`src/rtl/mole_game_pkg.sv`:
```
// Shared state encoding, LFSR taps and arithmetic helpers for the mole game engine.
package mole_game_pkg;

  typedef enum logic [1:0] {
    ST_IDLE = 2'b00,
    ST_PLAY = 2'b01,
    ST_OVER = 2'b10
  } game_state_e;

  // Taps 16,14,13,11 on a right-shifting Fibonacci register: feedback enters at bit 15
  localparam logic [15:0] LFSR_TAPS = 16'h002D;

  function automatic int clog2_min1(input int value);
    int bits;
    bits = 0;
    for (int i = 0; i < 31; i++) begin
      if ((1 << i) < value) bits = i + 1;
    end
    return (bits < 1) ? 1 : bits;
  endfunction

  function automatic logic [31:0] sat_add(input logic [31:0] a,
                                          input logic [31:0] b,
                                          input logic [31:0] max_val);
    logic [32:0] sum;
    sum = {1'b0, a} + {1'b0, b};
    return (sum > {1'b0, max_val}) ? max_val : sum[31:0];
  endfunction

  function automatic logic [15:0] lfsr_next(input logic [15:0] cur);
    return {^(cur & LFSR_TAPS), cur[15:1]};
  endfunction

endpackage

```
`src/rtl/mole_game_core_slot.sv`:
```
// One mole channel: lit flag plus an age counter that advances on game ticks.
module mole_slot
  import mole_game_pkg::*;
#(
  parameter int MOLE_LIFE = 6
) (
  input  logic clk,
  input  logic rst,
  input  logic tick,
  input  logic spawn_en,
  input  logic hit,
  input  logic clear_all,
  output logic lit,
  output logic expire
);

  localparam int AGE_W = clog2_min1(MOLE_LIFE);
  localparam logic [AGE_W-1:0] AGE_LAST = AGE_W'(MOLE_LIFE - 1);

  logic             lit_d, lit_q;
  logic [AGE_W-1:0] age_d, age_q;

  // A hit in the expiry cycle suppresses the expiry so it scores as a hit only
  assign expire = tick & lit_q & ~hit & (age_q == AGE_LAST);
  assign lit    = lit_q;

  always_comb begin
    lit_d = lit_q;
    age_d = age_q;
    if (clear_all || hit || expire) begin
      lit_d = 1'b0;
      age_d = '0;
    end else if (spawn_en && !lit_q) begin
      lit_d = 1'b1;
      age_d = '0;
    end else if (tick && lit_q) begin
      age_d = age_q + AGE_W'(1);
    end
  end

  always_ff @(posedge clk) begin
    if (!rst) begin
      lit_q <= 1'b0;
      age_q <= '0;
    end else begin
      lit_q <= lit_d;
      age_q <= age_d;
    end
  end

endmodule

```
`src/rtl/mole_game_core.sv`:
```
// Whack-a-mole round engine: tick divider, LFSR spawner, IDLE/PLAY/OVER control and scoring.
module mole_game_core
  import mole_game_pkg::*;
#(
  parameter int          N_MOLES    = 8,
  parameter int          TICK_DIV   = 250000,
  parameter int          MOLE_LIFE  = 6,
  parameter int          SPAWN_GAP  = 2,
  parameter int          GAME_TICKS = 120,
  parameter int          SCORE_W    = 10,
  parameter logic [15:0] LFSR_SEED  = 16'hACE1
) (
  input  logic               clk,
  input  logic               rst,
  input  logic               start,
  input  logic [N_MOLES-1:0] sw,
  output logic [N_MOLES-1:0] mole,
  output logic [SCORE_W-1:0] score,
  output logic [SCORE_W-1:0] misses,
  output logic [SCORE_W-1:0] penalties,
  output logic [15:0]        time_left,
  output logic [1:0]         state,
  output logic               tick
);

  localparam int               IDX_W      = clog2_min1(N_MOLES);
  localparam int               DIV_W      = clog2_min1(TICK_DIV);
  localparam logic [DIV_W-1:0] DIV_LAST   = DIV_W'(TICK_DIV - 1);
  localparam logic [7:0]       GAP_LAST   = 8'(SPAWN_GAP - 1);
  localparam logic [15:0]      ROUND_LEN  = 16'(GAME_TICKS);
  localparam logic [31:0]      SAT_MAX    = (32'd1 << SCORE_W) - 32'd1;

  game_state_e        state_d, state_q;
  logic [DIV_W-1:0]   div_d, div_q;
  logic               tick_d, tick_q;
  logic [15:0]        lfsr_d, lfsr_q;
  logic [N_MOLES-1:0] sw_q;
  logic [N_MOLES-1:0] toggle_d, toggle_q;
  logic [7:0]         gap_d, gap_q;
  logic [15:0]        time_d, time_q;
  logic [SCORE_W-1:0] score_d, score_q;
  logic [SCORE_W-1:0] misses_d, misses_q;
  logic [SCORE_W-1:0] pen_d, pen_q;

  logic [N_MOLES-1:0] lit, expire, hit, pen_mask, spawn_en;
  logic               in_play, round_end, clear_all, spawn_try;
  logic [IDX_W-1:0]   spawn_idx;
  logic [31:0]        hit_cnt, miss_cnt, pen_cnt;

  // Free-running pacing: divider, tick pulse aligned with the divider's last count, LFSR
  always_comb begin
    div_d    = (div_q == DIV_LAST) ? '0 : div_q + DIV_W'(1);
    tick_d   = (div_d == DIV_LAST);
    lfsr_d   = lfsr_next(lfsr_q);
    toggle_d = sw ^ sw_q;
  end

  assign in_play   = (state_q == ST_PLAY);
  assign hit       = toggle_q & lit & {N_MOLES{in_play}};
  assign pen_mask  = toggle_q & ~lit & {N_MOLES{in_play}};
  assign round_end = in_play & tick_q & (time_q == 16'd1);
  assign spawn_try = in_play & tick_q & (gap_q == GAP_LAST) & ~round_end;
  assign spawn_idx = lfsr_q[IDX_W-1:0];
  assign clear_all = ~in_play | round_end;

  for (genvar i = 0; i < N_MOLES; i++) begin : g_slot
    assign spawn_en[i] = spawn_try & (spawn_idx == IDX_W'(i));

    mole_slot #(
      .MOLE_LIFE(MOLE_LIFE)
    ) u_slot (
      .clk      (clk),
      .rst      (rst),
      .tick     (tick_q),
      .spawn_en (spawn_en[i]),
      .hit      (hit[i]),
      .clear_all(clear_all),
      .lit      (lit[i]),
      .expire   (expire[i])
    );
  end

  always_comb begin
    hit_cnt  = '0;
    miss_cnt = '0;
    pen_cnt  = '0;
    for (int i = 0; i < N_MOLES; i++) begin
      hit_cnt  = hit_cnt + 32'(hit[i]);
      miss_cnt = miss_cnt + 32'(expire[i]);
      pen_cnt  = pen_cnt + 32'(pen_mask[i]);
    end
  end

  always_comb begin
    state_d  = state_q;
    gap_d    = gap_q;
    time_d   = time_q;
    score_d  = score_q;
    misses_d = misses_q;
    pen_d    = pen_q;
    case (state_q)
      ST_IDLE, ST_OVER: begin
        if (start) begin
          state_d  = ST_PLAY;
          gap_d    = '0;
          time_d   = ROUND_LEN;
          score_d  = '0;
          misses_d = '0;
          pen_d    = '0;
        end
      end
      ST_PLAY: begin
        score_d  = SCORE_W'(sat_add(32'(score_q), hit_cnt, SAT_MAX));
        misses_d = SCORE_W'(sat_add(32'(misses_q), miss_cnt, SAT_MAX));
        pen_d    = SCORE_W'(sat_add(32'(pen_q), pen_cnt, SAT_MAX));
        if (tick_q) begin
          gap_d  = (gap_q == GAP_LAST) ? '0 : gap_q + 8'd1;
          time_d = time_q - 16'd1;
          if (round_end) state_d = ST_OVER;
        end
      end
      default: state_d = ST_IDLE;
    endcase
  end

  always_ff @(posedge clk) begin
    if (!rst) begin
      state_q  <= ST_IDLE;
      div_q    <= '0;
      tick_q   <= 1'b0;
      lfsr_q   <= LFSR_SEED;
      sw_q     <= sw;
      toggle_q <= '0;
      gap_q    <= '0;
      time_q   <= ROUND_LEN;
      score_q  <= '0;
      misses_q <= '0;
      pen_q    <= '0;
    end else begin
      state_q  <= state_d;
      div_q    <= div_d;
      tick_q   <= tick_d;
      lfsr_q   <= lfsr_d;
      sw_q     <= sw;
      toggle_q <= toggle_d;
      gap_q    <= gap_d;
      time_q   <= time_d;
      score_q  <= score_d;
      misses_q <= misses_d;
      pen_q    <= pen_d;
    end
  end

  assign mole      = lit;
  assign score     = score_q;
  assign misses    = misses_q;
  assign penalties = pen_q;
  assign time_left = time_q;
  assign state     = state_q;
  assign tick      = tick_q;

endmodule

```
`config.mk`:
```
export PLATFORM = ihp-sg13g2
export DESIGN_NAME = mole_game_core
export DESIGN_NICKNAME = d
export VERILOG_FILES = /design/src/rtl/mole_game_pkg.sv /design/src/rtl/mole_game_core_slot.sv /design/src/rtl/mole_game_core.sv
export SDC_FILE = /design/constraint.sdc
export NUM_CORES = 1
export LEC_CHECK = 0
export BUFFER_PORTS_ARGS = -buffer_cell sg13g2_buf_2
export CORE_MARGIN = 20
export CORE_UTILIZATION = 45
export CTS_CLUSTER_DIAMETER = 30
export CTS_CLUSTER_SIZE = 4
export DETAILED_ROUTE_END_ITERATION = 7
export GPL_TIMING_DRIVEN = 0
export PLACE_DENSITY = 0.62
export RECOVER_POWER = 50
export SYNTH_ARGS = -nofsm -noshare
export SYNTH_HDL_FRONTEND = slang
export SYNTH_SLANG_ARGS = --single-unit
export TNS_END_PERCENT = 5
```
`constraint.sdc`:
```
create_clock -name clk -period 5.4 [get_ports clk]
set_input_delay 0.54 -clock clk [delete_from_list [all_inputs] [get_ports clk]]
set_output_delay 0.54 -clock clk [all_outputs]
set_load 0.02 [all_outputs]
```
==> impl_metrics.tcl <==
set metrics [dict create \
    status "complete, but fails checks" \
    violations "max-fanout violations" \
    clockRootBuffer "buf_8" \
    portBuffers 66 \
    min_path_type "reg2reg" \
    synth_area_um2 14700 \
    p_sw_frac 0.169 \
    nNetsFinal 1226 \
    routed_wl_mm 28.0 \
    ys.warnings.count 1 \
    min_period_over_period 0.533 \
    r2r_cells 19 \
    powerDensity_nw_per_um2 158 \
    slowest_stage "dfrbpq_1" \
    required_ns 5.64 \
    synth_flop_cell "dfrbpq_1" \
    dr.pass1.iters 5 \
    maxSlewHeadroom 0.873 \
    crit_path_end_kind "register" \
    yosys.area.top_type "dfrbpq_1" \
    r2r-end "misses[8]" \
    pwr-share-comb 0.049 \
    post-dp-hpwl_mm 21.6 \
    finalHoldWorstSlack_ns 0.241 \
    postCtsSetupBuffers 0 \
    htreeDepth 5 \
    ys_ff_latch 139 \
    fmax_mhz 347 \
    cts_buffers 49 \
    worst_pin_slew_ns 0.318 \
    drv_fanout 1 \
    fin_crit_ns 2.88 \
    clkSinkCount 139 \
    switchingPower_mw 0.477 \
    reg2reg_from "state[0]" \
    drive_above_1_share 0.0711 \
    start_util 0.458 \
    cts.clk_slew.worst_paths_ns 0.03 \
    endpoint "misses[8]" \
    synth_cell_type_count 38 \
    drc_errors 0 \
    drv_slew 0 \
    ir_worst_vdd_mv 2.26 \
    rows 47 \
    arrival_ns 3.12 \
    crit_buf_inv 8 \
    yosysSeqAreaShare 0.463 \
    avgSynthCellArea_um2 15.7 \
    crit_start "state[0]" \
    tap_cells 0 \
    p_total_mw 2.83 \
    hold_viol_final 0 \
    grt_pass1_wl_mm 43.8 \
    worstSetupPathType "reg2reg" \
    dieWidth_um 221 \
    vias_per_cell 5.61 \
    antennaDiodeCount 0 \
    synthTopCellsByArea "dfrbpq_1, xnor2_1, nor2_1" \
    synthXorXnorAreaFrac 0.101 \
    synthMuxAreaShare 0.00506 \
    rrSetupSlack_ns 2.52 \
    rsz0062_at_grt "false" \
    power_leakage_nw 971 \
    clk_path_buf_depth 3 \
    core_area_um2 32100 \
    place_congestion 0.497 \
    crit_family "buffers and inverters" \
    routedWlPerCell_um 22.9 \
    area_growth_pct 21.9 \
    skew_ns 0.0201 \
    antenna_left 0 \
    crit_cells 19 \
    drt_iter0_markers 245 \
    grt_pass1_vias 6822 \
    synthSimpleGateAreaFrac 0.268 \
    drv_cap 0 \
    setup_violations 0 \
    p_clk_frac 0.447 \
    finalSetupTns_ns 0 \
    worst_skew_pair.late_latency_ns 0.38 \
    die-area_um2 48700 \
    cts_tree "done" \
    critPathLaunchType "register" \
    antenna_found_initial 0 \
    intPower_mw 2.35 \
    hold_buffers 0 \
    yosys.area.top_type_share 0.463 \
    path_cells "nor2b_1 -> buf_2 -> buf_8 -> buf_1 -> nand2_1 -> a22oi_1 -> a221oi_1 -> buf_4 -> buf_1 -> xnor2_1 -> nand3b_1 -> nand3_1 -> a21oi_2 -> a21o_1 -> buf_8 -> buf_8 -> buf_1 -> nand3_1 -> a221oi_1" \
    gr-total-overflow 0 \
    io_pins 68 \
    vias 6869 \
    grt_max_degree 17 \
    fp.dieH_um 221 \
    cts_resized 0 \
    synth_comb_area_leader "simple AND/OR/NAND/NOR gates" \
    grt_usage 0.0775 \
    seqPwrFrac 0.504 \
    crit_path_max_incr_delay_ns 0.24 \
    critical_path.max_fanout 8 \
    syn_inst 936 \
    synth_compound_area_frac 0.0980 \
]
## worst reg2reg max path, stage by stage (launching register included)
cell and delay [ns]:
dfrbpq_1 0.24, nor2b_1 0.13, buf_2 0.13, buf_8 0.09, buf_1 0.15, nand2_1 0.21, a22oi_1 0.15, a221oi_1 0.11
buf_4 0.11, buf_1 0.14, xnor2_1 0.18, nand3b_1 0.12, nand3_1 0.17, a21oi_2 0.12, a21o_1 0.14, buf_8 0.08
buf_8 0.06, buf_1 0.15, nand3_1 0.11, a221oi_1 0.12
## layout by cell type (no fill, tap or decap), types with 41 or more instances in the layout
cell / n
o21ai_1: 41
tiehi: 139
nand2_1: 87
and2_1: 42
inv_1: 44
a21oi_1: 51
nor3_1: 42
buf_8: 42
buf_1: 140
xnor2_1: 68
nor2_1: 103
dfrbpq_1: 139
## flip-flops by register name (all words and copies together) (netlist names)
| signal | flops |
|---|---|
| tick | 1 |
| time_left | 16 |
| div_q | 18 |
| penalties | 10 |
| gap_q | 8 |
| toggle_q | 8 |
| sw_q | 8 |
| lfsr_q | 16 |
| g_slot.u_slot.age_q | 24 |
| misses | 10 |
| state | 2 |
| score | 10 |
| g_slot.u_slot.lit | 8 |
## power groups by stage
stage	clock [mW]	combinational, mW	sequential (mW)
final	1.26	0.137	1.42
after global routing	1.34	0.155	1.43
after CTS	1.28	0.140	1.42
after detailed placement	0	0.138	1.44
after global placement	0	0.131	1.44
after floorplan	0	0.0947	1.44
## per-layer routing
layer / up-vias / global-route usage / wire, µm
Metal5: - / 0 / 29
Metal4: 5 / 0 / 521
Metal3: 113 / 0.129 / 12900
Metal2: 3048 / 0.187 / 14500
Metal1: 3703 / - / -
## through the flow
step                std cells  worst slack (ns)  utilization  instance area [µm²]
floorplan                1074              3.32            -                15700
global placement         1140              3.06        0.508                16300
detailed placement       1164              2.53        0.514                16500
CTS                      1224              2.51        0.562                18000
global route             1224              2.27        0.559                17900
finish                   1224              2.52        0.559                17900
## cell type report
class / instances / area, µm²
Fill cell: 1820 / 14100
Multi-Input combinational cell: 690 / 6940
Sequential cell: 139 / 6810
Clock buffer: 49 / 1500
Tie cell: 139 / 1010
Buffer: 73 / 764
Timing Repair Buffer: 90 / 655
Inverter: 33 / 180
Clock inverter: 11 / 59.9
## cells in the mapped netlist (17+ instances only)
| master | n |
|---|---|
| nand3_1 | 36 |
| nor3_1 | 42 |
| a21oi_1 | 51 |
| dfrbpq_1 | 139 |
| o21ai_1 | 41 |
| nor2b_1 | 19 |
| a221oi_1 | 20 |
| nor2_1 | 103 |
| and2_1 | 42 |
| a22oi_1 | 18 |
| nand2b_1 | 20 |
| nand2_1 | 87 |
| inv_1 | 33 |
| xor2_1 | 34 |
| buf_1 | 51 |
| nand4_1 | 22 |
| or2_1 | 17 |
| xnor2_1 | 68 |
## cells by family (layout without fill, tap and decap cells)
logic type      after synthesis  in the layout
simple gates                445            445
flops                       139            139
compound gates              139            139
xor+xnor                    102            102
mux                           4              4
other cells                   1            139
buf+inv                     106            256
## worst min-delay path by stage
stage | from | to | slack [ns] | depth (start not counted)
after floorplan | lfsr_q[13] | lfsr_q[12] | 0.25 | 1
after global placement | lfsr_q[10] | lfsr_q[9] | 0.25 | 1
after detailed placement | lfsr_q[10] | lfsr_q[9] | 0.25 | 1
after global routing | lfsr_q[10] | lfsr_q[9] | 0.21 | 1
final | lfsr_q[10] | lfsr_q[9] | 0.24 | 1
after CTS | lfsr_q[10] | lfsr_q[9] | 0.23 | 1
Note: power is estimated with default switching activity, not from simulation.
